File: src/rtl/mips32_pkg.sv
// Opcode constants and helpers shared between fetch, pipeline and decode.
package mips32_pkg;

   localparam int WORD_W  = 32;
   localparam int OPC_MSB = 31;
   localparam int OPC_LSB = 26;
   localparam logic [OPC_MSB-OPC_LSB:0] OPC_HLT = 6'h3f;

   function automatic logic is_hlt(input logic [WORD_W-1:0] word);
      return word[OPC_MSB:OPC_LSB] == OPC_HLT;
   endfunction

endpackage

File: src/rtl/mips32_fetch_queue_if.sv
// Fetch-stage bus: instruction memory port, decode handshake, redirect and halt status.
interface mips32_fetch_queue_if #(parameter int ADDR_W = 32);

   logic                          imem_rd_en;
   logic [ADDR_W-1:0]             imem_addr;
   logic [mips32_pkg::WORD_W-1:0] imem_rdata;
   logic                          id_valid;
   logic                          id_ready;
   logic [mips32_pkg::WORD_W-1:0] id_ir;
   logic [ADDR_W-1:0]             id_npc;
   logic                          redirect_valid;
   logic [ADDR_W-1:0]             redirect_pc;
   logic                          halt_seen;

   modport master (
      output imem_rd_en, imem_addr, id_valid, id_ir, id_npc, halt_seen,
      input  imem_rdata, id_ready, redirect_valid, redirect_pc
   );

   modport slave (
      input  imem_rd_en, imem_addr, id_valid, id_ir, id_npc, halt_seen,
      output imem_rdata, id_ready, redirect_valid, redirect_pc
   );

endinterface

File: src/rtl/mips32_fetch_fifo.sv
// Synchronous FIFO holding fetched {ir, npc} pairs; flush has priority over push.
module mips32_fetch_fifo #(
   parameter int DEPTH = 4,
   parameter int W     = 64
) (
   input  logic                     clk,
   input  logic                     reset,
   input  logic                     push,
   input  logic                     pop,
   input  logic                     flush,
   input  logic [W-1:0]             wdata,
   output logic [W-1:0]             rdata,
   output logic                     full,
   output logic                     empty,
   output logic [$clog2(DEPTH):0]   count
);

   localparam int PW = $clog2(DEPTH);
   localparam logic [PW:0] DEPTH_C = (PW+1)'(DEPTH);

   logic [W-1:0]  mem [DEPTH];
   logic [PW-1:0] wr_ptr;
   logic [PW-1:0] rd_ptr;
   logic          do_push;
   logic          do_pop;

   assign full    = (count == DEPTH_C);
   assign empty   = (count == '0);
   // Push into a full queue is only accepted when the head leaves in the same cycle.
   assign do_push = push && (!full || pop);
   assign do_pop  = pop && !empty;
   assign rdata   = mem[rd_ptr];

   always_ff @(posedge clk) begin
      if (do_push)
         mem[wr_ptr] <= wdata;
   end

   always_ff @(posedge clk) begin
      if (reset || flush) begin
         wr_ptr <= '0;
         rd_ptr <= '0;
         count  <= '0;
      end else begin
         if (do_push)
            wr_ptr <= wr_ptr + PW'(1);
         if (do_pop)
            rd_ptr <= rd_ptr + PW'(1);
         count <= count + {{PW{1'b0}}, do_push} - {{PW{1'b0}}, do_pop};
      end
   end

endmodule

File: src/rtl/mips32_fetch_queue.sv
// Instruction fetch stage: issues word reads, queues returned words with their NPC,
// and feeds decode over valid/ready. Handles branch redirects and stops after HLT.
module mips32_fetch_queue
   import mips32_pkg::*;
#(
   parameter int                DEPTH    = 4,
   parameter int                ADDR_W   = 32,
   parameter logic [ADDR_W-1:0] RESET_PC = '0
) (
   input logic                  clk,
   input logic                  reset,
   mips32_fetch_queue_if.master fq
);

   localparam int CW = $clog2(DEPTH) + 1;
   localparam logic [CW:0] DEPTH_C = (CW+1)'(DEPTH);

   logic [ADDR_W-1:0]        pc;
   logic [ADDR_W-1:0]        issued_addr;
   logic                     inflight;
   logic                     halt_seen;

   logic [CW-1:0]            count;
   logic                     full;
   logic                     empty;
   logic [WORD_W+ADDR_W-1:0] head;
   logic [WORD_W+ADDR_W-1:0] entry;
   logic [CW:0]              occupancy;
   logic                     pop;
   logic                     push;
   logic                     issue;

   assign pop       = !empty && fq.id_ready;
   // Count the in-flight word as occupied so a returning word always has a slot.
   assign occupancy = {1'b0, count} + {{CW{1'b0}}, inflight} - {{CW{1'b0}}, pop};
   assign issue     = !reset && !halt_seen && !fq.redirect_valid && (occupancy < DEPTH_C);
   assign push      = inflight && !halt_seen && !fq.redirect_valid && (!full || pop);
   assign entry     = {fq.imem_rdata, issued_addr + ADDR_W'(1)};

   mips32_fetch_fifo #(
      .DEPTH (DEPTH),
      .W     (WORD_W + ADDR_W)
   ) u_fifo (
      .clk   (clk),
      .reset (reset),
      .push  (push),
      .pop   (pop),
      .flush (fq.redirect_valid),
      .wdata (entry),
      .rdata (head),
      .full  (full),
      .empty (empty),
      .count (count)
   );

   assign fq.imem_rd_en = issue;
   assign fq.imem_addr  = pc;
   assign fq.id_valid   = !empty;
   assign fq.id_ir      = empty ? '0 : head[WORD_W+ADDR_W-1:ADDR_W];
   assign fq.id_npc     = empty ? '0 : head[ADDR_W-1:0];
   assign fq.halt_seen  = halt_seen;

   always_ff @(posedge clk) begin
      if (reset) begin
         pc          <= RESET_PC;
         issued_addr <= '0;
         inflight    <= 1'b0;
         halt_seen   <= 1'b0;
      end else if (fq.redirect_valid) begin
         pc        <= fq.redirect_pc;
         inflight  <= 1'b0;
         halt_seen <= 1'b0;
      end else begin
         inflight <= issue;
         if (issue) begin
            pc          <= pc + ADDR_W'(1);
            issued_addr <= pc;
         end
         if (push && is_hlt(fq.imem_rdata))
            halt_seen <= 1'b1;
      end
   end

endmodule

File: src/flat_wrapper.sv
// flat-port wrapper written by rule: the top's interface ports become plain ports
module mips32_fetch_queue_flat import mips32_pkg::*;
#(
   parameter int                DEPTH    = 4,
   parameter int                ADDR_W   = 32,
   parameter logic [ADDR_W-1:0] RESET_PC = '0
)
  (clk, reset, fq_imem_rd_en, fq_imem_addr, fq_id_valid, fq_id_ir, fq_id_npc, fq_halt_seen, fq_imem_rdata, fq_id_ready, fq_redirect_valid, fq_redirect_pc);
  mips32_fetch_queue_if #(.ADDR_W(ADDR_W)) fq_i ();
  input logic clk;
  input logic reset;
  output wire logic [$bits(fq_i.imem_rd_en)-1:0] fq_imem_rd_en;
  output wire logic [$bits(fq_i.imem_addr)-1:0] fq_imem_addr;
  output wire logic [$bits(fq_i.id_valid)-1:0] fq_id_valid;
  output wire logic [$bits(fq_i.id_ir)-1:0] fq_id_ir;
  output wire logic [$bits(fq_i.id_npc)-1:0] fq_id_npc;
  output wire logic [$bits(fq_i.halt_seen)-1:0] fq_halt_seen;
  input wire logic [$bits(fq_i.imem_rdata)-1:0] fq_imem_rdata;
  input wire logic [$bits(fq_i.id_ready)-1:0] fq_id_ready;
  input wire logic [$bits(fq_i.redirect_valid)-1:0] fq_redirect_valid;
  input wire logic [$bits(fq_i.redirect_pc)-1:0] fq_redirect_pc;
  assign fq_imem_rd_en = fq_i.imem_rd_en;
  assign fq_imem_addr = fq_i.imem_addr;
  assign fq_id_valid = fq_i.id_valid;
  assign fq_id_ir = fq_i.id_ir;
  assign fq_id_npc = fq_i.id_npc;
  assign fq_halt_seen = fq_i.halt_seen;
  assign fq_i.imem_rdata = fq_imem_rdata;
  assign fq_i.id_ready = fq_id_ready;
  assign fq_i.redirect_valid = fq_redirect_valid;
  assign fq_i.redirect_pc = fq_redirect_pc;
  mips32_fetch_queue #(.DEPTH(DEPTH), .ADDR_W(ADDR_W), .RESET_PC(RESET_PC)) u_core (.clk(clk), .reset(reset), .fq(fq_i));
endmodule
File: config.mk
export PLATFORM = ihp-sg13g2
export DESIGN_NAME = mips32_fetch_queue_flat
export DESIGN_NICKNAME = d
export VERILOG_FILES = /design/src/rtl/mips32_pkg.sv /design/src/rtl/mips32_fetch_queue_if.sv /design/src/rtl/mips32_fetch_fifo.sv /design/src/rtl/mips32_fetch_queue.sv /design/src/flat_wrapper.sv
export SDC_FILE = /design/constraint.sdc
export NUM_CORES = 1
export LEC_CHECK = 0
export ABC_AREA = 0
export BUFFER_PORTS_ARGS = -buffer_cell sg13g2_buf_2
export CELL_PAD_IN_SITES_DETAIL_PLACEMENT = 1
export CELL_PAD_IN_SITES_GLOBAL_PLACEMENT = 2
export CORE_MARGIN = 24
export CORE_UTILIZATION = 35
export CTS_CLUSTER_SIZE = 5
export DETAILED_ROUTE_END_ITERATION = 8
export GPL_TIMING_DRIVEN = 0
export PLACE_DENSITY = 0.71
export REMOVE_ABC_BUFFERS = 1
export SYNTH_ARGS = -nofsm -noshare
export SYNTH_HDL_FRONTEND = slang
export SYNTH_SLANG_ARGS = --single-unit
export TNS_END_PERCENT = 30
File: constraint.sdc
create_clock -name clk -period 3.1 [get_ports clk]
set_clock_uncertainty 0.1 [all_clocks]
set_input_delay 0.31 -clock clk [delete_from_list [all_inputs] [get_ports clk]]
set_output_delay 0.31 -clock clk [all_outputs]
set_load 0.005 [all_outputs]
-- Word-level counts from Yosys, hierarchy flattened
Memories as Yosys holds them, arrays and structs flattened. A register that Yosys moved wholly into a read port is not among the register bits.
Index checks and enable logic that the tools add are counted.
- register bits after elaboration: 73
- bits in latches: 0
- bits in writable memories: 256
- bits in read-only memories: 0
- input bits: 68
- output and inout bits: 99
- logic and storage cells: 49
- memories: 1
- memories (memory ; depth ; bits a word ; rd ports ; clocked after Yosys merged registers in ; wr ports ; line ; RTL):
    u_core.u_fifo.mem ; 4 ; 64 ; 1 ; 1 ; 1 ; mips32_fetch_fifo.sv:21 ; logic [W-1:0] mem [DEPTH];
- add/sub/neg operators: 8
- multiply operators: 0
- divide/modulo/power cells: 0
- order comparisons: 1
- equality and inequality tests: 2
- shift-type cells: 0
- muxes and demuxes: 8
- bitwise gates (word level): 1
- reductions and logical operators: 21
- operators with widths (kind ; number):
    32-bit two-way mux ; 4
    32-bit by 1-bit adder with 32-bit output, second input constant ; 2
    1-bit logical AND ; 10
    6-bit == test, second input constant ; 1
    1-bit zero test ; 5
    2-bit by 1-bit adder with 2-bit output, second input constant ; 2
    3-bit by 1-bit adder with 4-bit output ; 1
    4-bit by 3-bit less-than comparator with 1-bit output, second input constant ; 1
    2-bit two-way mux ; 2
    4-bit by 1-bit subtractor with 4-bit output ; 1
    3-bit by 1-bit adder with 3-bit output ; 1
    3-bit == test, second input constant ; 1
    3-bit zero test ; 1
    3-bit by 1-bit subtractor with 3-bit output ; 1
    1-bit logical OR ; 2
    1-bit two-way mux ; 2
    2-bit AND reduction ; 1
    2-bit nonzero test ; 1
    2-bit OR reduction ; 1
    1-bit NOT ; 1

-- Depth between registers and ports, before layout
Gate-level depths: netlist (run 1).
- depth in word-level cells: 8
- gate-level depth with buffers: 11
- gate-level depth less buffers: 6

-- Hierarchy
Synthesis (run 1) repeated with hierarchy kept, for this count alone.
- cells, all modules: 1250
- area, all modules: 30018.8 sq um
- modules (own cells, without submodules) (module ; instances ; cells an instance ; area an instance (sq um) ; seq. area each (sq um)):
    mips32_fetch_fifo ; 1 ; 681 ; 21986.9 ; 12982.0
    mips32_fetch_queue ; 1 ; 569 ; 8031.9 ; 3233.3

-- Least setup slack after synthesis (run 1)
Ideal clock, no wire load.
- path type: input to register
- start: input fq_id_ready
- end: memory u_core.u_fifo.mem[0][35]
- library setup time: 0.122 ns
- data arrival time: 1.147 ns
- data required time: 2.878 ns
- path slack: 1.732 ns
- stages on the path: 7
- buffers on the path: 3
- cell sequence: buf_4 -> nand2b_1 -> nand2b_1 -> and4_1 -> buf_2 -> buf_2 -> mux2_1
- cells in the longest elaborated chain, start to end: 6
- RTL lines (item ; line ; RTL):
    start: declaration ; flat_wrapper.sv:19 ; input wire logic [$bits(fq_i.id_ready)-1:0] fq_id_ready;
    1-bit logical AND * ; mips32_fetch_queue.sv:33 ; assign pop = !empty && fq.id_ready;
    1-bit logical OR * ; mips32_fetch_fifo.sv:30, mips32_fetch_queue.sv:37 ;
    1-bit logical AND ; mips32_fetch_queue.sv:37 ; assign push = inflight && !halt_seen && !fq.redirect_valid && (!full || pop);
    1-bit logical AND * ; mips32_fetch_fifo.sv:30 ; assign do_push = push && (!full || pop);
    1-bit two-way mux * ; mips32_fetch_fifo.sv:35 ; if (do_push)
    1-bit two-way mux (implied by the code) * ; mips32_fetch_fifo.sv:36 ; mem[wr_ptr] <= wdata;
    end: declaration ; mips32_fetch_fifo.sv:21 ;
Mark *: on every way between the ends. The rest lies on a longest branch, timed or not.

==> results.md, run 1 <==
* Run status: finished, violations left
* Violated checks: fanout limit
* Antenna violations before repair at 2
* WHS at 75.7 ps
* Post-DP HPWL at 53.6 mm
* Synth warnings at 1
* CTS Buffer Depth at 3
* Remaining antenna violation count at 0
* Post-route cell area at 37600 um2
* Worst Hold Class: in -> reg
* HP Start: fq_redirect_pc[0]
* Most common cell on crit path: buf_1
* Post-Syn Instances at 1418
* CTS Hold Bufs at 0
* Critical Path RT at 2690 ps
* RR Endpoint: u_core.fq.imem_addr[11]
* Clk slew on worst S/H paths at 20 ps
* Fin crit period at 2660 ps
* Die footprint at 114000 um2
* Crit path DAT at 2250 ps
* Synthesis-to-layout area growth at 27.5%
* FP Rows at 76
* Gate power share at 0.045
* Area after DPL at 33200 um2
* Final Hold Vio Count at 0
* Die Y at 338 um
* Ports at 167
* Clock network power share at 0.481
* Critical-path top delay cell: buf_1
* First-pass GRT wire length at 104 mm
* Pin count of the biggest net entering global routing at 17
* Synthesized flop and latch total at 331
* Total global routing overflow at 0
* Gp weighted congestion at 0.506
* P_leak at 2.95 uW
* WL/cell at 34.2 um
* Core box area at 83300 um2
* Via count at 11947
* Drt total wl at 69.6 mm
* Violation count after the first detailed-route iteration at 457
* Post-CTS setup buffers at 0
* Relative slew slack at 0.753
* Top cell type's share of synthesized area at 0.550
* Root buffer cell: buf_16
* Worst path cell trace: buf_1 > buf_1 > buf_1 > mux4_1 > nor2b_1 > buf_2
* Clk sinks at 331
* Port Buffers at 166
* Max-fanout violation count at 1
* Hold worst-path end: u_core.fq.imem_addr[0]
* Commonest non-fill, non-tap cells in the layout: dfrbpq_1 (331), tiehi (331), nand2_1 (184)
* Largest stage delay, worst path at 440 ps
* Gr usage total at 0.0804
* Switch share at 0.159
* Sequential share of the synthesized area at 0.550
* Yosys top cell by area: dfrbpq_1
* Top cells by area, synth: dfrbpq_1 (55%), mux4_1 (8.3%), mux2_1 (7.9%), nand2_1 (4.5%), o21ai_1 (3.7%)
* CP Class: reg -> out
* Worst path top cell family by delay: buffers and inverters
* Maximum VDD drop at 7240 uV
* Buffers & Inverters on Critical Path at 4
* P_sw at 2080 uW
* Starting Density at 0.354
* Fin crit share at 0.857
* RSZ-0062 raised after global routing: no
* Critical Path Sink Type: output pin
* Ant diodes at 0
* Post-DR vias/cell at 5.86
* Max Clock Freq at 376 MHz
* CP Launch Type: flip-flop
* Vias in the first global route at 13352
* Levels on crit path at 6
* Max-cap violation count at 0
* FF-to-FF setup slack at 790 ps
* R2R Path Start: u_core.u_fifo.count[2]
* Netlist area before placement at 29500 um2
* FILL cells at 5367
* Synth Flop Type: dfrbpq_1
* Hold Path Cell Cnt at 3
* Pwr per Cell Area at 348 nW/um2
* Total CTS buffers at 84
* Largest fanout on the critical path at 8
* Flop pwr share at 0.475
* Die X at 338 um
* Clock latency at the later pin of the worst-skew pair at 320 ps
* Reg2Reg Depth at 12
* H-tree depth at 4
* Max-slew violations at 0
* Cts repair resizes at 0
* Synth cell types at 37
* P_int at 11000 uW
* Tapcell Cnt at 0
* Measured slew at the worst slew-check pin at 620 ps
* DRC at 0
* Post-Syn Area per Cell at 20.8 um2
* Layout cell share with drive strength beyond 1 at 0.140
* CTS tree: done
* Final nets at 2092
* Final Setup Violations at 0
* Iteration count of the initial detailed-routing pass at 4
[flip-flops by register name, summed over array words and instances, names as in the netlist, named ones only]
register / flops
u_core.fq.imem_addr: 32
u_core.u_fifo.count: 3
u_core.issued_addr: 32
u_core.inflight: 1
u_core.u_fifo.wr_ptr: 2
u_core.fq.halt_seen: 1
u_core.u_fifo.rd_ptr: 2
u_core.u_fifo.mem: 256
[cell usage after synthesis, types with 3 or more instances]
| cell type | count |
|---|---|
| dfrbpq_1 | 331 |
| nand2_1 | 184 |
| mux2_1 | 129 |
| o21ai_1 | 120 |
| a21oi_1 | 103 |
| nor2b_1 | 68 |
| mux4_1 | 64 |
| buf_2 | 63 |
| nor2_1 | 48 |
| buf_1 | 39 |
| xnor2_1 | 34 |
| nand4_1 | 24 |
| and4_1 | 23 |
| nand3_1 | 23 |
| inv_1 | 22 |
| nor3_1 | 21 |
| xor2_1 | 17 |
| nor4_1 | 15 |
| and2_1 | 13 |
| buf_8 | 13 |
| nor4_2 | 12 |
| buf_4 | 9 |
| a21o_1 | 7 |
| or2_1 | 7 |
| a22oi_1 | 5 |
| and3_1 | 5 |
| a221oi_1 | 4 |
| nand2b_1 | 4 |
| nor2_2 | 3 |
[worst max path at each step]
stage / start / endpoint
3_5_place_dp: fq_redirect_valid / u_core.u_fifo.mem[0][57]
2_1_floorplan: fq_id_ready / u_core.u_fifo.mem[1][0]
3_3_place_gp: fq_redirect_valid / u_core.u_fifo.mem[1][21]
4_1_cts: flip-flop / fq_id_npc[13]
6_report: flip-flop / fq_id_npc[13]
5_1_grt: flip-flop / fq_id_npc[13]
[final cells by class]
type,count,area (um2),area share
Inverter,23,131,0.00347
Clock buffer,98,4420,0.118
Tie cell,331,2400,0.0639
Multi-Input combinational cell,939,11900,0.315
Sequential cell,331,16200,0.431
Clock inverter,1,5.44,0.000145
Timing Repair Buffer,314,2580,0.0686
[worst min-delay path: stages]
cell and delay (ps):
buf_2 60, nand2_1 30, a21oi_1 50
[cells by family after synthesis]
| family | after synthesis | synth area share |
|---|---|---|
| simple gates | 455 | 0.139 |
| flops | 331 | 0.550 |
| compound gates | 240 | 0.0759 |
| mux | 193 | 0.162 |
| buf+inv | 147 | 0.0482 |
| xor+xnor | 51 | 0.0251 |
| other cells | 1 | 0.000246 |
[power groups by stage]
stage	clock network, uW	registers [uW]	logic [uW]
CTS	6340	6210	588
floorplan	0	6200	421
global placement	0	6240	575
finish	6290	6200	586
detailed placement	0	6240	583
global route	6540	6220	649
[per-stage QoR]
step	std cells	setup slack [ps]	setup TNS, ps	utilization	power (uW)
2_1_floorplan	1624	-1030	-190470	-	6630
3_3_place_gp	1790	-4590	-1056790	0.386	6820
3_5_place_dp	1938	409	0	0.399	6830
4_1_cts	2037	257	0	0.452	13100
5_1_grt	2037	182	0	0.452	13400
6_report	2037	444	0	0.452	13100
[layer usage]
layer,global-route usage,vias up,wire length (um)
Metal1,-,6253,-
Metal2,0.195,5625,37400
Metal3,0.133,67,31800
Metal4,0,2,393
Metal5,0,-,17
Power figures use the tool's default switching activity.
==> inputs of run 2 (changes only) <==
==> constraint.sdc (replaced) <==
create_clock -name clk -period 2.8 [get_ports clk]
set_clock_uncertainty 0.1 [all_clocks]
set_input_delay 0.28 -clock clk [delete_from_list [all_inputs] [get_ports clk]]
set_output_delay 0.28 -clock clk [all_outputs]
set_load 0.005 [all_outputs]
==> run 2 against run 1 <==
Against the previous run: the flow still finishes with violations (fanout limit); clock-buffer cell count unchanged; power up 11%; hold slack worse by 30 ps; register-to-register slack worse by 300 ps; global-route usage about the same; sequential power up 11%; critical path depth unchanged; sequential share of layout area about the same; setup slack worse by 170 ps; design area about the same; critical endpoint is now fq_id_npc[22].
==> results.md, run 2 (same netlist as run 1, synthesis figures left out) <==
* Run status: finished, violations left
* Violated checks: fanout limit
* Gp weighted congestion at 0.506
* Core box area at 83300 um2
* Ports at 167
* Fin crit share at 0.903
* Max-cap violation count at 0
* RSZ-0062 raised after global routing: no
* WHS at 45.7 ps
* Final Hold Vio Count at 0
* Max Clock Freq at 395 MHz
* Relative slew slack at 0.753
* Post-CTS setup buffers at 0
* Clock latency at the later pin of the worst-skew pair at 320 ps
* Port Buffers at 166
* Wl on Metal2 at 37.4 mm
* Max-slew violations at 0
* DRC at 0
* WL/cell at 34.2 um
* Largest fanout on the critical path at 8
* Max-fanout violation count at 1
* Layout cell share with drive strength beyond 1 at 0.140
* Area taken by multi-input logic gates at 11900 um2
* CP Class: reg -> out
* Metal3 Routed Length at 31.8 mm
* FILL cells at 5366
* Hold Path Cell Cnt at 3
* Reg2Reg Depth at 12
* HP Start: fq_redirect_pc[0]
* CP Launch Type: flip-flop
* Hold worst-path end: u_core.fq.imem_addr[0]
* FP Rows at 76
* Root buffer cell: buf_16
* Setup_tns at 0 ps
* Post-DR vias/cell at 5.87
* Commonest non-fill, non-tap cells in the layout: dfrbpq_1 (331), tiehi (331), nand2_1 (184)
* H-tree depth at 4
* Starting Density at 0.354
* Largest stage delay, worst path at 440 ps
* RR Endpoint: u_core.fq.imem_addr[11]
* Maximum VDD drop at 8020 uV
* Die Y at 338 um
* Total CTS buffers at 84
* Iteration count of the initial detailed-routing pass at 4
* Tapcell Cnt at 0
* Die footprint at 114000 um2
* Most flops, register: u_core.u_fifo.mem
* Remaining antenna violation count at 0
* Violation count after the first detailed-route iteration at 457
* FF-to-FF setup slack at 490 ps
* Clk slew on worst S/H paths at 20 ps
* Final setup margin at 271 ps
* Via count at 11948
* CTS tree: done
* Final Setup Violations at 0
* Dpl cells at 1938
* Fin crit period at 2530 ps
* Post-DP HPWL at 53.6 mm
* Vias in the first global route at 13351
* Most common cell on crit path: buf_1
* First-pass GRT wire length at 104 mm
* Pin count of the biggest net entering global routing at 17
* Total global routing overflow at 0
* Worst Hold Class: in -> reg
* Die X at 338 um
* Register area at 16200 um2
* Pwr per Cell Area at 385 nW/um2
* Synthesis-to-layout area growth at 27.5%
* CTS Buffer Depth at 3
* Worst path cell trace: buf_1 > buf_1 > buf_1 > mux4_1 > nor2b_1 > buf_2
* Clk sinks at 331
* Buffers & Inverters on Critical Path at 4
* Final nets at 2092
* Critical Path Sink Type: output pin
* Worst path top cell family by delay: buffers and inverters
* Measured slew at the worst slew-check pin at 620 ps
* Gr usage total at 0.0804
* Pre-CTS setup slack at 139 ps
* Finished Layout Cells at 2037
* Crit path DAT at 2150 ps
* P_leak at 2.95 uW
* Routed wl Metal4 at 393 um
* Critical-path top delay cell: buf_1
* Ant diodes at 0
* Max reg flops at 256
* Total chip power at 14500 uW
* Antenna violations before repair at 2
* R2R Path Start: u_core.u_fifo.count[2]
* Drt total wl at 69.6 mm
* Critical Path RT at 2420 ps
-- run 2: repair_timing --
item,in CTS,in global routing
gates resized for setup,1,0
hold buffers,0,0
hold endpoints to repair,0,0
endpoints found under the setup margin,1,0
-- run 2: through the flow --
step                area [um2]  utilization
floorplan                30600            -
global placement         32100        0.386
detailed placement       33200        0.399
CTS                      37600        0.452
global route             37600        0.452
finish                   37600        0.452
-- run 2: worst max-delay path by stage --
stage,startpoint,end,slack [ps],cells after the start
floorplan,fq_id_ready,u_core.u_fifo.mem[1][0],-1300,4
global placement,fq_redirect_valid,u_core.u_fifo.mem[1][21],-4860,4
detailed placement,fq_redirect_valid,u_core.u_fifo.mem[0][57],140,10
CTS,flip-flop,fq_id_npc[22],120,6
global route,flip-flop,fq_id_npc[22],20,6
finish,flip-flop,fq_id_npc[22],270,6
-- run 2: metal layers --
metal / vias to the layer above / part of all wire / track usage
Metal1: 6253 / - / -
Metal2: 5626 / 0.54 / 0.195
Metal3: 67 / 0.46 / 0.133
Metal4: 2 / 0.0056 / 0
Metal5: - / 0.00024 / 0
-- run 2: cell type report --
class / instances / area share
clock buffer: 98 / 0.118
clock inverter: 1 / 0.000145
inverter: 23 / 0.00347
multi-input combinational: 939 / 0.315
sequential: 331 / 0.431
tie: 331 / 0.0639
timing repair buffer: 314 / 0.0686
-- run 2: worst min-delay path: stages --
cell and delay (ps):
buf_2 60, nand2_1 30, a21oi_1 50
-- run 2: report_power, final --
part           total [uW]  switching, uW  internal, uW
Combinational         649            267           382
Sequential           6870            121          6750
Clock                6960           1920          5040
==> inputs of run 3 (changes only) <==
--- a/config.mk
+++ b/config.mk
@@ -5,7 +5,7 @@
 export SDC_FILE = /design/constraint.sdc
 export NUM_CORES = 1
 export LEC_CHECK = 0
-export ABC_AREA = 0
+export ABC_AREA = 1
 export BUFFER_PORTS_ARGS = -buffer_cell sg13g2_buf_2
 export CELL_PAD_IN_SITES_DETAIL_PLACEMENT = 1
 export CELL_PAD_IN_SITES_GLOBAL_PLACEMENT = 2
@@ -14,7 +14,7 @@
 export CTS_CLUSTER_SIZE = 5
 export DETAILED_ROUTE_END_ITERATION = 8
 export GPL_TIMING_DRIVEN = 0
-export PLACE_DENSITY = 0.71
+export PLACE_DENSITY_LB_ADDON = 0.2
 export REMOVE_ABC_BUFFERS = 1
 export SYNTH_ARGS = -nofsm -noshare
 export SYNTH_HDL_FRONTEND = slang
==> constraint.sdc (replaced) <==
create_clock -name clk -period 2.46 [get_ports clk]
set_clock_uncertainty 0.1 [all_clocks]
set_input_delay 0.246 -clock clk [delete_from_list [all_inputs] [get_ports clk]]
set_output_delay 0.246 -clock clk [all_outputs]
set_load 0.005 [all_outputs]
==> run 3 against run 2 <==
Against the previous run: synthesized cell count increased by 31%; the run ends with fanout limit, setup timing unresolved; critical path type is now reg -> reg; via count increased by 21%; largest cell class unchanged; register-to-register slack got worse by 740 ps; setup slack worse by 520 ps; largest power group is now registers.
==> results.md, run 3 <==
* Max Clock Freq at 369 MHz
* H-tree depth at 4
* Drt total wl at 76.5 mm
* Clk sinks at 331
* Post-Syn Area per Cell at 15.9 um2
* FP Rows at 76
* Core box area at 83300 um2
* Commonest cells in the netlist: a21oi_1 (387), dfrbpq_1 (331), nor2_1 (198)
* FILL cells at 5692
* Die X at 338 um
* Synthesized flop and latch total at 331
* Area taken by multi-input logic gates at 11200 um2
* Total chip power at 17400 uW
* Pin count of the biggest net entering global routing at 17
* Measured slew at the worst slew-check pin at 301 ps
* Final Core Density at 0.478
* Clock latency at the later pin of the worst-skew pair at 320 ps
* Violation count after the first detailed-route iteration at 539
* Max-slew violations at 0
* Largest fanout on the critical path at 7
* Most frequent cell after synthesis: a21oi_1
* Fin crit share at 1.10
* Violated checks: fanout limit, setup timing
* Final setup margin at -248 ps
* Port Buffers at 166
* Starting Density at 0.354
* Sequential share of the synthesized area at 0.550
* Gp weighted congestion at 0.498
* Mux share of post-synthesis cell area at 0.0111
* Critical Path RT at 2560 ps
* Buffers & Inverters on Critical Path at 5
* Synth Flop Type: dfrbpq_1
* Iteration count of the initial detailed-routing pass at 5
* Gr usage total at 0.0888
* Setup_tns at -7630 ps
* Worst path top cell family by delay: simple AND/OR/NAND/NOR gates
* Synth warnings at 1
* Max reg flops at 256
* CP Launch Type: flip-flop
* Post-Syn Instances at 1856
* Remaining antenna violation count at 0
* Commonest non-fill, non-tap cell in the layout: a21oi_1
* Relative slew slack at 0.880
* Fin crit period at 2710 ps
* Most common cell on crit path: nand2_2
* CTS tree: done
* Total global routing overflow at 0
* Max-cap violation count at 0
* Root buffer cell: buf_16
* Final Setup Violations at 56
* Worst Hold Class: in -> reg
* Crit path DAT at 2810 ps
* Compound-Gate Fraction of Synth Area at 0.185
* Synthesis-to-layout area growth at 35.1%
* Xor and xnor area share after synthesis at 0.0182
* Vias in the first global route at 15855
* Maximum VDD drop at 16400 uV
* Commonest non-fill, non-tap cells in the layout: a21oi_1 (366), tiehi (331), dfrbpq_1 (326)
* Register area at 16200 um2
* DRC at 0
* CP Class: reg -> reg
* Die footprint at 114000 um2
* P_leak at 2.74 uW
* Largest family of logic cells by synthesized area: compound AO/OA/AOI/OAI gates
* First-pass GRT wire length at 117 mm
* Top cell type's share of synthesized area at 0.550
* Ports at 167
* Pwr per Cell Area at 437 nW/um2
* Most flops, register: u_core.u_fifo.mem
* Critical-path top delay cell: dfrbpq_2
* Layout cell share with drive strength beyond 1 at 0.150
* Total CTS buffers at 84
* Top cells by area, synth: dfrbpq_1 (55%), a21oi_1 (12%), o21ai_1 (5.4%), nor2_1 (4.9%), nand2b_1 (3.8%)
* Final Hold Vio Count at 0
* Clk slew on worst S/H paths at 20 ps
* RSZ-0062 raised after global routing: yes
* Via count at 14462
* Yosys top cell by area: dfrbpq_1
* Die Y at 338 um
* Critical Path Sink Type: flip-flop
* Tapcell Cnt at 0
* Largest stage delay, worst path at 190 ps
* WL/cell at 28.8 um
* CTS Buffer Depth at 3
* Run status: finished, violations left
* Post-DP HPWL at 56.2 mm
* Max-fanout violation count at 1
* Final nets at 2714
* Synth cell types at 32
* Post-synthesis simple-gate area fraction at 0.158
* Antenna violations before repair at 0
* Ant diodes at 0
* Netlist area before placement at 29500 um2
* Post-DR vias/cell at 5.44
[run 3: changes by cell type in the layout (fill, tap and decap cells not counted), sizes merged, moves of 25 or more]
cell / delta
buf: +164
dlygate4sd3: +32
nand2b: +118
a22oi: +25
a21oi: +284
nor4: -26
nand3: +51
nand2: -72
nor2: +153
inv: +154
o21ai: +56
mux4: -64
mux2: -111
nor2b: -63
[run 3: worst reg2reg max path: stages (launching register included)]
cell	delay (ps)
dfrbpq_2	190
nand2_2	50
nor2_2	70
nand2_2	70
nor2_2	90
nand2_2	70
nor2_2	80
nand2_2	90
buf_2	100
nor2_2	70
nand2_2	70
nor2_2	70
nand3_1	80
buf_4	100
nor3_2	90
nand4_1	110
buf_4	110
nor3_2	140
nand4_1	130
buf_2	120
nor3_2	90
buf_8	110
nand3_1	90
nand2_1	70
nand2_2	130
nand2_2	60
nand2_2	40
[run 3: cell type report]
type	count	area share
sequential	331	0.408
multi-input combinational	1211	0.281
timing repair buffer	510	0.115
clock buffer	98	0.111
tie	331	0.0603
inverter	177	0.0245
clock inverter	1	0.000137
[run 3: path summary, 6_finish.rpt]
check	from	end	depth (start not counted)	slack, ps
min reg2reg	u_core.issued_addr[31]	u_core.issued_addr[31]	2	190
max	u_core.issued_addr[0]	u_core.u_fifo.mem[2][30]	26	-250
max reg2reg	u_core.issued_addr[0]	u_core.u_fifo.mem[2][30]	26	-250
min	fq_imem_rdata[29]	u_core.u_fifo.mem[2][61]	3	30
[run 3: cells by family (layout without fill, tap and decap cells)]
| group | after synthesis | in the layout |
|---|---|---|
| AND/OR/NAND/NOR | 561 | 561 |
| other | 1 | 331 |
| AO/OA/AOI/OAI | 595 | 595 |
| XOR/XNOR | 37 | 37 |
| multiplexers | 18 | 18 |
| flip-flops | 331 | 331 |
| buffers and inverters | 313 | 786 |
[run 3: layer usage]
metal	share of wire	track usage	routed length, um	vias up
Metal2	0.54	0.217	41500	6643
Metal4	0.011	0.000748	822	0
Metal3	0.45	0.145	34200	120
Metal5	0	0	0	-
Metal1	-	-	-	7699
[run 3: what timing repair did]
| action | in CTS | in global routing |
|---|---|---|
| pin swaps | 31 | 31 |
| hold buffers | 32 | 0 |
| gates cloned | 0 | 0 |
| setup buffers | 150 | 28 |
| endpoints found under the hold margin | 69 | 0 |
| setup endpoints to repair | 167 | 141 |
| resized for setup | 72 | 43 |
[run 3: power breakdown]
part	total (uW)	switching [uW]	internal [uW]
clock network	7930	2200	5730
logic	1240	669	572
registers	8240	213	8030
[run 3: through the flow]
stage	worst slack (ps)	cells	instance area, um2	hold slack, ps
4_1_cts	-412	2686	39900	1.53
3_5_place_dp	-1190	2422	33600	188
3_3_place_gp	-8880	2216	32100	184
5_1_grt	-509	2659	39800	6.32
6_report	-248	2659	39800	33.2
2_1_floorplan	-3000	2050	30600	169
